<file path="config.mk">
export PLATFORM = ihp-sg13g2
export DESIGN_NAME = periph_timer_uart_flat
export DESIGN_NICKNAME = d
export VERILOG_FILES = /design/src/rtl/periph_timer_uart_if.sv /design/src/rtl/periph_timer_uart.sv /design/src/flat_wrapper.sv
export SDC_FILE = /design/constraint.sdc
export NUM_CORES = 1
export LEC_CHECK = 0
export ABC_AREA = 1
export BUFFER_PORTS_ARGS = -buffer_cell sg13g2_buf_1
export CORE_AREA = 22 22 241 244
export DETAILED_ROUTE_END_ITERATION = 8
export DIE_AREA = 0 0 263 266
export MAX_ROUTING_LAYER = Metal4
export SETUP_SLACK_MARGIN = 0.02
export SYNTH_ARGS = -nofsm -noshare
export SYNTH_HDL_FRONTEND = slang
export SYNTH_SLANG_ARGS = --single-unit
</file>
<file path="constraint.sdc">
create_clock -name clk -period 3.1 [get_ports clk]
set_input_delay 0.465 -clock clk [delete_from_list [all_inputs] [get_ports clk]]
set_output_delay 0.465 -clock clk [all_outputs]
set_load 0.005 [all_outputs]
</file>
<file path="src/rtl/periph_timer_uart_if.sv">
// Memory-stage bus into the timer/UART peripheral: strobes, address and data.
// rdata is driven combinationally by the peripheral.
interface periph_timer_uart_if;
  logic        rd;
  logic        wr;
  logic [31:0] addr;
  logic [31:0] wdata;
  logic [31:0] rdata;

  modport master (output rd, wr, addr, wdata, input rdata);
  modport slave  (input rd, wr, addr, wdata, output rdata);
endinterface

</file>
<file path="src/rtl/periph_timer_uart.sv">
// Memory-mapped peripheral: auto-reloading 32-bit timer with interrupt,
// LED and seven-segment registers, and an 8N1 UART transmitter.
module periph_timer_uart #(
  parameter int BAUD_DIV = 10416
) (
  input  logic                       clk,
  input  logic                       reset,
  periph_timer_uart_if.slave         bus,
  output logic [7:0]                 led,
  output logic [11:0]                digi,
  output logic                       irqout,
  output logic                       UART_TX
);

  localparam logic [5:0] OFF_TH   = 6'h00;
  localparam logic [5:0] OFF_TL   = 6'h04;
  localparam logic [5:0] OFF_TCON = 6'h08;
  localparam logic [5:0] OFF_LED  = 6'h0C;
  localparam logic [5:0] OFF_DIGI = 6'h14;
  localparam logic [5:0] OFF_TXD  = 6'h18;
  localparam logic [5:0] OFF_UCON = 6'h20;

  localparam logic [15:0] BAUD_LAST = 16'(BAUD_DIV - 1);

  typedef enum logic [1:0] {IDLE, START, DATA, STOP} tx_state_t;

  logic [5:0]  off;
  logic        unused_addr_bits;
  logic        wr_th, wr_tl, wr_tcon, wr_led, wr_digi, wr_txd, rd_ucon;
  logic [31:0] th, tl;
  logic [2:0]  tcon;
  logic        reload;
  tx_state_t   state;
  logic [15:0] baud_cnt;
  logic        baud_end;
  logic [2:0]  bit_idx;
  logic [7:0]  txd;
  logic        done;
  logic        busy;

  assign off              = bus.addr[5:0];
  assign unused_addr_bits = &{1'b0, bus.addr[31:6]};

  assign wr_th   = bus.wr && (off == OFF_TH);
  assign wr_tl   = bus.wr && (off == OFF_TL);
  assign wr_tcon = bus.wr && (off == OFF_TCON);
  assign wr_led  = bus.wr && (off == OFF_LED);
  assign wr_digi = bus.wr && (off == OFF_DIGI);
  assign wr_txd  = bus.wr && (off == OFF_TXD);
  assign rd_ucon = bus.rd && (off == OFF_UCON);

  // A CPU write to TL suppresses both the count and the reload on that edge.
  assign reload   = tcon[0] && !wr_tl && (tl == 32'hFFFF_FFFF);
  assign irqout   = tcon[1] & tcon[2];
  assign baud_end = (baud_cnt == BAUD_LAST);
  assign busy     = (state != IDLE);

  always_ff @(posedge clk or posedge reset) begin
    if (reset) begin
      th   <= '0;
      tl   <= '0;
      tcon <= '0;
    end else begin
      if (wr_th)
        th <= bus.wdata;
      if (wr_tl)
        tl <= bus.wdata;
      else if (tcon[0])
        tl <= reload ? th : tl + 32'd1;
      if (wr_tcon)
        tcon <= bus.wdata[2:0];
      else if (reload && tcon[1])
        tcon[2] <= 1'b1;
    end
  end

  always_ff @(posedge clk or posedge reset) begin
    if (reset) begin
      led  <= '0;
      digi <= '0;
    end else begin
      if (wr_led)
        led <= bus.wdata[7:0];
      if (wr_digi)
        digi <= bus.wdata[11:0];
    end
  end

  // UART_TX is registered alongside the state so it changes exactly on state entry.
  always_ff @(posedge clk or posedge reset) begin
    if (reset) begin
      state    <= IDLE;
      baud_cnt <= '0;
      bit_idx  <= '0;
      txd      <= '0;
      UART_TX  <= 1'b1;
      done     <= 1'b0;
    end else begin
      if (state == STOP && baud_end)
        done <= 1'b1;
      else if (rd_ucon)
        done <= 1'b0;

      case (state)
        IDLE: begin
          if (wr_txd) begin
            txd      <= bus.wdata[7:0];
            state    <= START;
            baud_cnt <= '0;
            UART_TX  <= 1'b0;
          end
        end
        START: begin
          if (baud_end) begin
            state    <= DATA;
            baud_cnt <= '0;
            bit_idx  <= '0;
            UART_TX  <= txd[0];
          end else begin
            baud_cnt <= baud_cnt + 16'd1;
          end
        end
        DATA: begin
          if (baud_end) begin
            baud_cnt <= '0;
            if (bit_idx == 3'd7) begin
              state   <= STOP;
              UART_TX <= 1'b1;
            end else begin
              bit_idx <= bit_idx + 3'd1;
              UART_TX <= txd[bit_idx + 3'd1];
            end
          end else begin
            baud_cnt <= baud_cnt + 16'd1;
          end
        end
        STOP: begin
          if (baud_end) begin
            state    <= IDLE;
            baud_cnt <= '0;
            UART_TX  <= 1'b1;
          end else begin
            baud_cnt <= baud_cnt + 16'd1;
          end
        end
        default: state <= IDLE;
      endcase
    end
  end

  always_comb begin
    bus.rdata = '0;
    if (bus.rd) begin
      case (off)
        OFF_TH:   bus.rdata = th;
        OFF_TL:   bus.rdata = tl;
        OFF_TCON: bus.rdata = {29'd0, tcon};
        OFF_LED:  bus.rdata = {24'd0, led};
        OFF_DIGI: bus.rdata = {20'd0, digi};
        OFF_TXD:  bus.rdata = {24'd0, txd};
        OFF_UCON: bus.rdata = {28'd0, done, busy, 2'b00};
        default:  bus.rdata = '0;
      endcase
    end
  end

endmodule
</file>
<file path="src/flat_wrapper.sv">
// flat-port wrapper written by rule: the top's interface ports become plain ports
module periph_timer_uart_flat 
#(
  parameter int BAUD_DIV = 10416
)
  (clk, reset, led, digi, irqout, UART_TX, bus_rd, bus_wr, bus_addr, bus_wdata, bus_rdata);
  periph_timer_uart_if bus_i ();
  input  logic clk;
  input  logic reset;
  output logic [7:0] led;
  output logic [11:0] digi;
  output logic irqout;
  output logic UART_TX;
  input wire logic [$bits(bus_i.rd)-1:0] bus_rd;
  input wire logic [$bits(bus_i.wr)-1:0] bus_wr;
  input wire logic [$bits(bus_i.addr)-1:0] bus_addr;
  input wire logic [$bits(bus_i.wdata)-1:0] bus_wdata;
  output wire logic [$bits(bus_i.rdata)-1:0] bus_rdata;
  assign bus_i.rd = bus_rd;
  assign bus_i.wr = bus_wr;
  assign bus_i.addr = bus_addr;
  assign bus_i.wdata = bus_wdata;
  assign bus_rdata = bus_i.rdata;
  periph_timer_uart #(.BAUD_DIV(BAUD_DIV)) u_core (.clk(clk), .reset(reset), .bus(bus_i), .led(led), .digi(digi), .irqout(irqout), .UART_TX(UART_TX));
endmodule
</file>
; Word level (Yosys, flattened, before mapping)
; Cells that the tools add are included.
[totals]
reg_bits = 118
latchBits = 0
ramBits = 0
rom_bits = 0
inputBits = 68
output_inout_bits = 54
elab_cells = 89
memories = 0
[op_classes]
add_sub_neg = 3
mul = 0
div = 0
n_lt_le_gt_ge = 1
eq_ne = 18
shifts = 0
mux = 30
bitwise = 1
reduce_logical = 24
[op_table]
columns = cell, count
row1 = 32-bit case mux with 7 select lines, 1
row2 = 32-bit 2-to-1 mux, 4
row3 = 32-bit by 1-bit adder with 32-bit output (second input constant), 1
row4 = 32-bit equality test (second input constant), 1
row5 = 16-bit 2-to-1 mux, 2
row6 = 16-bit case mux with 2 select lines, 1
row7 = 16-bit by 1-bit adder with 16-bit output (second input constant), 1
row8 = 16-bit by 14-bit equality test with 1-bit output (second input constant), 1
row9 = 6-bit by 4-bit equality test with 1-bit output (second input constant), 2
row10 = 6-bit by 5-bit equality test with 1-bit output (second input constant), 2
row11 = 1-bit logical AND, 11
row12 = 1-bit 2-to-1 mux, 10
row13 = 2-bit 2-to-1 mux, 5
row14 = 2-bit by 1-bit != test with 1-bit output (second input constant), 5
row15 = 2-bit nonzero test, 5
row16 = 3-bit 2-to-1 mux, 3
row17 = 2-bit case mux with 4 select lines, 1
row18 = 4-bit AND reduction, 2
row19 = 6-bit by 3-bit equality test with 1-bit output (second input constant), 1
row20 = 6-bit equality test (second input constant), 1
row21 = 6-bit zero test, 1
row22 = 3-bit case mux with 2 select lines, 1
row23 = 5-bit AND reduction, 1
row24 = 2-bit equality test (second input constant), 2
row25 = other kinds (12), 12

; Depth between registers and ports, before layout
; Gate-level depths: netlist of run 1.
[depth]
ltp_word = 8
mapped_depth = 17
depth_no_buf = 17

; Worst setup path after synthesis of run 1
; OpenSTA, ideal clock, no wires.
[synth_timing]
path_kind = reg2reg
from = register u_core.tl[1]
to = register u_core.tl[31]
setup_time_ns = 0.116
t_arrival_ns = 1.774
slack_ns = 1.210
stages_incl_launch_ff = 16
period_less_slack_ns = 1.890
path_cell_list = dfrbpq_1 > nand3_1 > nor3_2 > nand4_1 > nor3_2 > nand4_1 > nor3_2 > nand4_1 > buf_4 > nor3_2 > nand3_1 > nand2_1 > nand2_1 > nand2_2 > nand2_2 > nand2_2
[synth_via]
elab_chain_len = 5
elab_cells_between_ends = 6
classes_between = add/sub: 1 / eq/ne: 1 / mux: 3 / reduce/logical: 1
[synth_lines]
columns = item, line_no
row1 = start: declaration, periph_timer_uart.sv:30  ; logic [31:0] th, tl;
row2 = start signal: assignment, periph_timer_uart.sv:67  ; tl <= bus.wdata;
row3 = start signal: assignment, periph_timer_uart.sv:69  ; tl <= reload ? th : tl + 32'd1;
row4 = "parallel branches: the longest is 2 deep, another holds 32-bit by 1-bit adder with 32-bit output", -
row5 = 32-bit 2-to-1 mux (*), periph_timer_uart.sv:69
row6 = 32-bit 2-to-1 mux (*), periph_timer_uart.sv:68  ; else if (tcon[0])
row7 = 32-bit 2-to-1 mux (*), periph_timer_uart.sv:66  ; if (wr_tl)
; Every way passes the cells marked *. The select of a mux whose other input is x is not followed.
; A chain may end at the register's enable or synchronous reset.

; Final worst setup path of run 1
; Ends and elaborated chain as after synthesis.

==> flow_metrics.tcl, run 1 <==
set metrics [dict create \
    via_per_inst 6.236 \
    place_inst 958 \
    cp_slowest_cell "nand4_1" \
    final_cell_count_no_fill 1017 \
    numCtsBuffers 49 \
    cts_tree "built" \
    antenna_found_initial 0 \
    cp.required_ns 3.35 \
    first_pass_iters 4 \
    clockBufferDepth 3 \
    cellPowerDensity_nw_per_um2 369.7 \
    io_pins 122 \
    final_common_cell "buf_1" \
    drv_slew 0 \
    vdd_ir_drop_max_mv 6.187 \
    failed_checks "fanout limit" \
    fin_crit_sh_pct 81.70 \
    clk_pin_slew_worst_paths_ns 0.02 \
    ant_nets 0 \
    numClockSinks 118 \
    overflow 0 \
    critPathLaunchType "flop" \
    drive_gt1_share_pct 5.998 \
    place_congestion 0.6774 \
    status "finished, violations left" \
    final-setup-viol-count 0 \
    fill_cells 3237 \
    grt_pass1_vias 6334 \
    reg2reg_to "u_core.tl[31]$_DFFE_PP0P_" \
    initial_core_util_pct 24.63 \
    grt_max_degree 17 \
    synthSimpleGateAreaFrac_pct 21.15 \
    yosysSeqAreaShare_pct 48.92 \
    tightest_slew_ns 0.4943 \
    power_mw 5.272 \
    diodes 0 \
    cts_root_buffer "buf_8" \
    syn2layout_area_growth_pct 20.67 \
    clk-insertion-delay-late_ns 0.37 \
    min_period_ns 2.533 \
    skew_ns 0.01317 \
    dp_slack_ns 0.5427 \
    drt_iter0_drc 363 \
    hold_violations 0 \
    crit_path_end_kind "flop" \
    netlist_area_sq_um 11820 \
    cts_setup_buffers 0 \
    detail_route.wl_per_cell_microns 29.24 \
    core_sq_um 47990 \
    routed_wl_microns 29730 \
    dieArea_sq_um 69960 \
    ys_seq_elements 118 \
    max_cap_violations 0 \
    grt_usage_pct 7.808 \
    cpPeakStageDelay_ns 0.30 \
    syn-num-nets 896 \
    dp_hpwl_microns 23690 \
    crit_chain "nand3_1 -> nor3_2 -> nand4_1 -> nor3_2 -> nand4_1 -> nor3_2 -> nand4_1 -> nor2_2 -> nand2_1 -> nor2_1 -> a21oi_1 -> nand2_2 -> nand2_2 -> nand2_2" \
    nNetsFinal 1077 \
    die_w_microns 263 \
    rr_startpoint "u_core.tl[1]$_DFFE_PP0P_" \
    r2r_cells 14 \
    final_cell_mix "168 x buf_1, 158 x nand2_1, 122 x o21ai_1" \
    synthCells 828 \
    syn_avg_cell_area_sq_um 14.27 \
    rsz0062_at_grt "no" \
    hp-class "in -> reg" \
    finalCoreUtilization_pct 29.71 \
    min_from "bus_wdata[20]" \
    htree_levels 5 \
    drv_fanout 1 \
    crit_fanout 5 \
    grt_first_pass_wirelength_microns 44530 \
    final.setup.tns_ns 0 \
    yosysUniqueCellTypes 29 \
    cts_resized 0 \
    clock.fmax_mhz 394.8 \
    cts_hold_buf 0 \
    rows 58 \
    port_buffers 95 \
    synthMuxAreaShare_pct 1.075 \
    critPathKind "reg -> reg" \
    fin_ws_ns 0.5672 \
    synthXorXnorAreaFrac_pct 0.4914 \
    taps 0 \
    num_vias 6342 \
    p_leak_nw 2177 \
    cp.arrival_ns 2.78 \
    max-slew-margin-rel_pct 80.29 \
    synth-compound-area-share_pct 20.65 \
    drcViolationCount 0 \
    holdPathStages 3 \
    synth_comb_area_leader "simple AND/OR/NAND/NOR gates" \
    hold_end "u_core.th[20]$_DFFE_PP0P_" \
    rrSetupSlack_ns 0.57 \
    ys_warn_count 1 \
    die_height_microns 266 \
]
-- cells by family after synthesis --
| family | Yosys count |
|---|---|
| flops | 118 |
| simple gates | 309 |
| mux | 7 |
| xor+xnor | 4 |
| compound gates | 247 |
| buf+inv | 143 |
-- worst max-delay path, delay by kind of cell (launching register included) --
family             cells  cell delay (ns)
DFF                    1             0.23
and+or+nand+nor       13             2.09
AOI/OAI and AO/OA      1             0.12
-- metrics by stage --
stage / instance area, sq um / hold slack (ns)
final: 14260 / 0.2902
after floorplan: 11820 / 0.2670
after global placement: 12700 / 0.2815
after CTS: 14260 / 0.2756
after global routing: 14260 / 0.2787
after detailed placement: 12700 / 0.2916
-- flip-flops by register name, summed over array words and instances, names as in the netlist --
name / count
u_core.tcon: 3
u_core.txd: 8
u_core.tl: 32
u_core.baud_cnt: 16
u_core.led: 8
u_core.done: 1
u_core.bit_idx: 3
u_core.state: 2
u_core.th: 32
u_core.UART_TX: 1
u_core.digi: 12
-- Yosys cell counts (all sizes together) --
library cell,number,share of area (%)
inv,105,4.9
nand4,10,0.92
and4,1,0.12
nor4,7,0.64
nand3b,2,0.21
buf,38,2.8
dfrbpq,118,49
xnor2,4,0.49
a21o,6,0.64
nand2b,8,0.61
a22oi,45,4.1
nor2,66,4.1
and3,4,0.43
nand3,23,1.8
a221oi,18,2.2
nor2b,10,0.77
and2,4,0.31
o21ai,122,9.4
a21oi,56,4.3
nand2,162,10
nor3,12,1.2
mux2,7,1.1
-- area by class of cell --
| type | instances | area [sq um] | area share (%) |
|---|---|---|---|
| Clock inverter | 10 | 54.43 | 0.3817 |
| Multi-Input combinational cell | 567 | 5126 | 35.95 |
| Inverter | 105 | 575.2 | 4.034 |
| Timing Repair Buffer | 168 | 1219 | 8.551 |
| Sequential cell | 118 | 5781 | 40.54 |
| Clock buffer | 49 | 1504 | 10.55 |
-- power breakdown --
| part | total (mW) | internal, mW | switching, mW |
|---|---|---|---|
| clock network | 2.16 | 1.54 | 0.619 |
| logic | 0.534 | 0.219 | 0.315 |
| registers | 2.58 | 2.42 | 0.164 |
-- layer usage --
metal / routed length [microns] / GRT usage, % / vias to the layer above
Metal2: 14510 / 12.91 / 2924
Metal5: 0 / - / -
Metal3: 14580 / 9.864 / 135
Metal1: - / - / 3283
Metal4: 642 / 0.03780 / 0
-- worst max path at each step --
stage,startpoint,to,cells past startpoint
final,u_core.tl[1]$_DFFE_PP0P_,u_core.tl[31]$_DFFE_PP0P_,14
after global routing,u_core.tl[1]$_DFFE_PP0P_,u_core.tl[21]$_DFFE_PP0P_,14
after CTS,u_core.tl[1]$_DFFE_PP0P_,u_core.tl[31]$_DFFE_PP0P_,14
after detailed placement,bus_addr[3],u_core.tl[8]$_DFFE_PP0P_,14
after global placement,u_core.tl[1]$_DFFE_PP0P_,u_core.tl[31]$_DFFE_PP0P_,14
after floorplan,reset,u_core.UART_TX$_DFFE_PP1P_,1
Power figures use the tool's default switching activity.
==> run 2: changes to the inputs <==
- ABC_AREA: 1 -> 0
- CORE_AREA: 22 22 241 244 -> 22 22 249 252
- DIE_AREA: 0 0 263 266 -> 0 0 271 274
- clock period: 3.1 -> 2.3 ns (I/O delays scaled with it)
==> run 2 against run 1 <==
Against the previous run:
- the run still ends with fanout limit unresolved
- total power rose by 38%
- clock skew shrank 0.0040 ns
- count of clock-buffer cells in the layout stayed put
- worst hold slack got worse by 0.13 ns
- setup slack got worse by 0.23 ns
- critical path depth shrank 6
- non-clock buffer count rose by 12
- global-route usage down 0.30 points
- via count down 3.0%
- wire length is 2.7% higher
- sequential power up 38%
- clock power up 34%
- critical path type is now in -> out
- largest cell class is now multi-input combinational cells
==> flow_metrics.tcl, run 2 <==
set metrics [dict create \
    drive_gt1_share_pct 8.478 \
    grt_usage_pct 7.505 \
    power_mw 7.255 \
    num_vias 6153 \
    rsz0062_at_grt "no" \
    top_regs "u_core.th (32), u_core.tl (32), u_core.baud_cnt (16)" \
    syn2layout_area_growth_pct 16.58 \
    vdd_ir_drop_max_mv 6.435 \
    fill_cells 3466 \
    rows 60 \
    critPathKind "in -> out" \
    max_cap_violations 0 \
    comb_power_share_pct 11.0 \
    tightest_slew_ns 0.5004 \
    crit_family "buffers and inverters" \
    cpPeakStageDelay_ns 0.39 \
    failed_checks "fanout limit" \
    final-setup-viol-count 0 \
    placed_area_sq_um 13210 \
    antenna_found_initial 0 \
    syn_avg_cell_area_sq_um 16.83 \
    use_metal3_pct 8.756 \
    final_cell_mix "167 x buf_1, 118 x dfrbpq_1, 67 x mux2_1" \
    netlist_area_sq_um 12670 \
    dp_hpwl_microns 24140 \
    overflow 0 \
    internal-power_mw 5.691 \
    rr_startpoint "u_core.tl[1]$_DFFE_PP0P_" \
    numClockSinks 118 \
    cp.buffers_inverters 4 \
    core_sq_um 51380 \
    status "finished, violations left" \
    busiest_layer "Metal2" \
    synth_ff_type "dfrbpq_1" \
    nNetsFinal 980 \
    p_sw_share_pct 21.52 \
    grt_pass1_vias 6340 \
    grtUsagemetal2_pct 13.28 \
    final_area_sq_um 14770 \
    ys_warn_count 1 \
    synth_top_area_cell "dfrbpq_1" \
    synth.top_cell.area_share_pct 45.63 \
    cp_slowest_cell "nor4_2" \
    ant_nets 0 \
    hold_violations 0 \
    yosysSeqAreaShare_pct 45.63 \
    crit_chain "buf_1 -> inv_1 -> nor4_2 -> buf_1 -> a22oi_1 -> nand3_1 -> and2_1 -> buf_1" \
    min_period_ns 1.961 \
    syn-num-nets 821 \
    drv_fanout 1 \
    fin_crit_sh_pct 85.26 \
    final_common_cell "buf_1" \
    drcViolationCount 0 \
    cts_tree "built" \
    cts_hold_buf 0 \
    die_w_microns 271 \
    first_pass_iters 4 \
    io_pins 122 \
    crit_path_end_kind "output port" \
    critPathLaunchType "input pin" \
    drv_slew 0 \
    clk-insertion-delay-late_ns 0.37 \
    ys_top_cells_by_count "118 x dfrbpq_1, 67 x mux2_1, 65 x nor2_1" \
    skew_ns 0.009201 \
    cellPowerDensity_nw_per_um2 491.2 \
    crit_path_start "bus_addr[2]" \
    crit_fanout 7 \
    grt_first_pass_wirelength_microns 46320 \
    cts_root_buffer "buf_8" \
    yosysUniqueCellTypes 34 \
    clock_power_share_pct 40.0 \
    final_cell_count_no_fill 920 \
    switchingPower_mw 1.561 \
    hp-class "in -> reg" \
    dieArea_sq_um 74250 \
    ys_top_cells_by_area "dfrbpq_1 46%, mux2_1 9.6%, nor2_1 3.7%" \
    clock.fmax_mhz 509.9 \
    taps 0 \
    port_buffers 95 \
    cts_resized 0 \
    whs_ns 0.1610 \
    metal4_usage_pct 0.1608 \
    p_leak_nw 2361 \
    diodes 0 \
    synthMostInstantiatedCell "dfrbpq_1" \
    die_height_microns 274 \
    numCtsBuffers 49 \
    synthCells 753 \
    drt_iter0_drc 403 \
    clk_pin_slew_worst_paths_ns 0.02 \
    routed_wl_microns 30530 \
    place_inst 861 \
    grt_max_degree 17 \
    final.setup.tns_ns 0 \
    max-slew-margin-rel_pct 80.04 \
    detail_route.wl_per_cell_microns 33.19 \
    cp.arrival_ns 1.62 \
    place_congestion 0.6291 \
    ys_seq_elements 118 \
    cts_setup_buffers 0 \
    crit_top_cell "buf_1" \
    via_per_inst 6.688 \
    clockBufferDepth 3 \
    initial_core_util_pct 24.66 \
    cp.required_ns 1.96 \
    min_from "bus_wdata[17]" \
    seqPwrFrac_pct 49.0 \
    htree_levels 5 \
]
-- run 2: cell types whose count changed after synthesis, sizes merged, moves of 23 or more --
cell / previous run / this run
nor3: 12 / 35
nand2: 162 / 61
inv: 105 / 30
buf: 38 / 72
a21oi: 56 / 30
mux2: 7 / 67
o21ai: 122 / 44
-- run 2: cells by family after synthesis --
| group | after synthesis | synth area share, % |
|---|---|---|
| AOI/OAI and AO/OA | 153 | 12.99 |
| xor gates and xnor gates | 8 | 0.9166 |
| buffers and inverters | 102 | 7.734 |
| DFF | 118 | 45.63 |
| muxes | 70 | 10.50 |
| and+or+nand+nor | 302 | 22.23 |
-- run 2: final cells by class --
type | instances | area (sq um) | share of cell area, %
inverters | 30 | 165.1 | 1.118
clock inverters | 10 | 54.43 | 0.3685
multi-input cells | 533 | 5910 | 40.01
clock buffers | 49 | 1504 | 10.18
repair buffers | 180 | 1357 | 9.188
flip-flops and latches | 118 | 5781 | 39.14
-- run 2: worst register-to-register path, delay by kind of cell (launching register included) --
kind                   cells  stage delay, ns
and+or+nand+nor            4            1.12
AOI/OAI and AO/OA          1            0.15
DFF                        1            0.25
buffers and inverters      1            0.22
-- run 2: final timing paths --
kind,cells after the start,slack [ns],end
max,8,0.34,bus_rdata[4]
min,3,0.16,u_core.tl[17]$_DFFE_PP0P_
min in group asynchronous,2,0.26,u_core.baud_cnt[11]$_DFFE_PP0P_
max in group asynchronous,5,1.36,u_core.bit_idx[0]$_DFFE_PP0P_
min reg2reg,2,0.30,u_core.UART_TX$_DFFE_PP1P_
max reg2reg,6,0.41,u_core.tl[2]$_DFFE_PP0P_
-- run 2: routing by layer --
layer	vias to the layer above	part of all wire, %	wire [microns]
Metal1	3134	-	-
Metal4	0	3.3	1016
Metal3	164	45	13610
Metal5	-	0	0
Metal2	2855	52	15910
-- run 2: through the flow --
stage	setup WS (ns)	utilization [%]
6_report	0.3389	28.75
5_1_grt	0.2106	28.75
4_1_cts	0.3303	28.75
3_5_place_dp	0.2886	25.71
3_3_place_gp	0.3305	25.71
2_1_floorplan	0.7125	-
-- run 2: power groups by stage --
stage	sequential (mW)	combinational, mW	clock (mW)
after global placement	3.56	0.775	0
after detailed placement	3.57	0.791	0
after CTS	3.55	0.800	2.91
after floorplan	3.43	0.773	0
after global routing	3.60	0.894	3.03
final	3.56	0.797	2.90
==> run 3: changes to the inputs <==
- CORE_AREA: 22 22 249 252 -> 17 17 244 247
- DIE_AREA: 0 0 271 274 -> 0 0 261 264
==> run 3 against run 2 <==
Against the previous run:
- the run still ends with fanout limit unresolved
- sequential cell count is the same
- setup slack lost 0.070 ns
- global-route usage increased by 0.60 points
- final cell count fell by 0.65%
- register-to-register slack better by 0.12 ns
- via count is 0.37% higher
- fmax shrank 3.4%
- wire length grew 0.23%
- worst hold slack got worse by 0.0085 ns
- combinational power barely moved
- sequential share of layout area increased by 0.18 points
- largest cell class unchanged
- highest routed layer unchanged
==> flow_metrics.tcl, run 3 (synthesis results as in run 2) <==
set metrics [dict create \
    status "finished, violations left" \
    failed_checks "fanout limit" \
    rows 60 \
    hold_violations 0 \
    fill_cells 3477 \
    initial_core_util_pct 24.66 \
    clock.fmax_mhz 492.4 \
    place_congestion 0.6162 \
    numCtsBuffers 49 \
    final_common_cell "buf_1" \
    routed_wl_microns 30600 \
    fin_crit_sh_pct 88.30 \
    numClockSinks 118 \
    dieArea_sq_um 68900 \
    num_vias 6176 \
    final-setup-viol-count 0 \
    crit_path_end_kind "output port" \
    core_sq_um 51380 \
    switchingPower_mw 1.594 \
    critPathLaunchType "input pin" \
    power_mw 7.288 \
    critPathKind "in -> out" \
    cts_tree "built" \
    drv_slew 0 \
    drt_iter0_drc 430 \
    cp.arrival_ns 1.69 \
    drive_gt1_share_pct 7.877 \
    grt_usage_pct 8.109 \
    detail_route.wl_per_cell_microns 33.48 \
    wl_metal4_microns 916 \
    holdPathStages 3 \
    clk_pin_slew_worst_paths_ns 0.02 \
    internal-power_mw 5.692 \
    cp.required_ns 1.96 \
    cts_setup_buffers 0 \
    grt_pass1_vias 6355 \
    grt_first_pass_wirelength_microns 46090 \
    max_cap_violations 0 \
    wl_metal2_microns 15630 \
    port_buffers 95 \
    first_pass_iters 4 \
    drcViolationCount 0 \
    cellPowerDensity_nw_per_um2 495.6 \
    taps 0 \
    syn2layout_area_growth_pct 16.05 \
    io_pins 122 \
    dp_hpwl_microns 23700 \
    r2r_cells 6 \
    die_height_microns 264 \
    min_period_ns 2.031 \
    seqPwrFrac_pct 48.9 \
    tightest_slew_ns 0.5445 \
    crit_fanout 8 \
    p_leak_nw 2364 \
    nNetsFinal 974 \
    via_per_inst 6.757 \
    vdd_ir_drop_max_mv 6.358 \
    comb_power_share_pct 11.0 \
    antenna_found_initial 0 \
    clockBufferDepth 3 \
    max-slew-margin-rel_pct 78.28 \
    final.setup.tns_ns 0 \
    clk-insertion-delay-late_ns 0.38 \
    drv_fanout 1 \
    final_cell_mix "167 x buf_1, 118 x dfrbpq_1, 67 x mux2_1" \
    overflow 0 \
    ant_nets 0 \
    cts_hold_buf 0 \
    hp-class "in -> reg" \
    cts_root_buffer "buf_8" \
    diodes 0 \
    htree_levels 5 \
    p_sw_share_pct 21.87 \
    cts_resized 0 \
    rsz0062_at_grt "no" \
    die_w_microns 261 \
    top_regs "u_core.th (32), u_core.tl (32), u_core.baud_cnt (16)" \
    grt_max_degree 17 \
    skew_ns 0.01590 \
    clock_power_share_pct 40.2 \
    wl_metal3_microns 14050 \
]
==> run 3: cell types whose count changed in the layout (fill, tap and decap cells not counted) <==
cell   previous run  this run
buf_8            33        34
buf_4             5         0
buf_2             8         6
==> run 3: through the flow <==
stage	hold slack, ns	cells	setup slack, ns	util [%]	cell area [sq um]
after global placement	0.2909	855	0.2956	25.58	13150
after floorplan	0.2700	753	0.7125	-	12670
after CTS	0.1110	914	0.2529	28.62	14700
final	0.1525	914	0.2690	28.62	14700
after detailed placement	0.2914	855	0.2499	25.58	13150
after global routing	0.1321	914	0.1317	28.62	14700
==> run 3: worst paths after layout <==
check / startpoint / end / slack, ns
worst max register to register: u_core.tl[9]$_DFFE_PP0P_ / u_core.tl[4]$_DFFE_PP0P_ / 0.53
worst min register to register: u_core.th[6]$_DFFE_PP0P_ / u_core.tl[6]$_DFFE_PP0P_ / 0.30
min in group asynchronous: reset / u_core.baud_cnt[7]$_DFFE_PP0P_ / 0.28
worst min-delay path: bus_wdata[28] / u_core.tl[28]$_DFFE_PP0P_ / 0.15
worst max-delay path: bus_addr[5] / bus_rdata[26] / 0.27
max in group asynchronous: reset / u_core.th[4]$_DFFE_PP0P_ / 1.49
==> run 3: layout make-up <==
| cell class | count | area [sq um] | area share (%) |
|---|---|---|---|
| Clock inverter | 10 | 54.43 | 0.3702 |
| Clock buffer | 49 | 1504 | 10.23 |
| Sequential cell | 118 | 5781 | 39.31 |
| Inverter | 30 | 165.1 | 1.123 |
| Multi-Input combinational cell | 533 | 5910 | 40.19 |
| Timing Repair Buffer | 174 | 1290 | 8.773 |
==> run 3: worst max-delay path, stage by stage <==
cell and delay [ns]:
buf_1 0.08, nor4_2 0.26, and2_1 0.28, buf_1 0.22, buf_1 0.20, a22oi_1 0.11, nor2_1 0.08, buf_1 0.10
==> run 3: power by group through the flow <==
| stage | combinational, mW | clock (mW) | sequential [mW] |
|---|---|---|---|
| after floorplan | 0.773 | 0 | 3.43 |
| after global placement | 0.775 | 0 | 3.57 |
| after detailed placement | 0.790 | 0 | 3.57 |
| after CTS | 0.799 | 2.94 | 3.56 |
| after global routing | 0.890 | 3.06 | 3.60 |
| final | 0.799 | 2.93 | 3.56 |
==> run 3: metal layers <==
| layer | vias to the layer above | track usage (%) | share of wire [%] |
|---|---|---|---|
| Metal5 | - | - | 0 |
| Metal4 | 0 | 0.04433 | 3.0 |
| Metal3 | 161 | 9.590 | 46 |
| Metal2 | 2885 | 14.26 | 51 |
| Metal1 | 3130 | - | - |
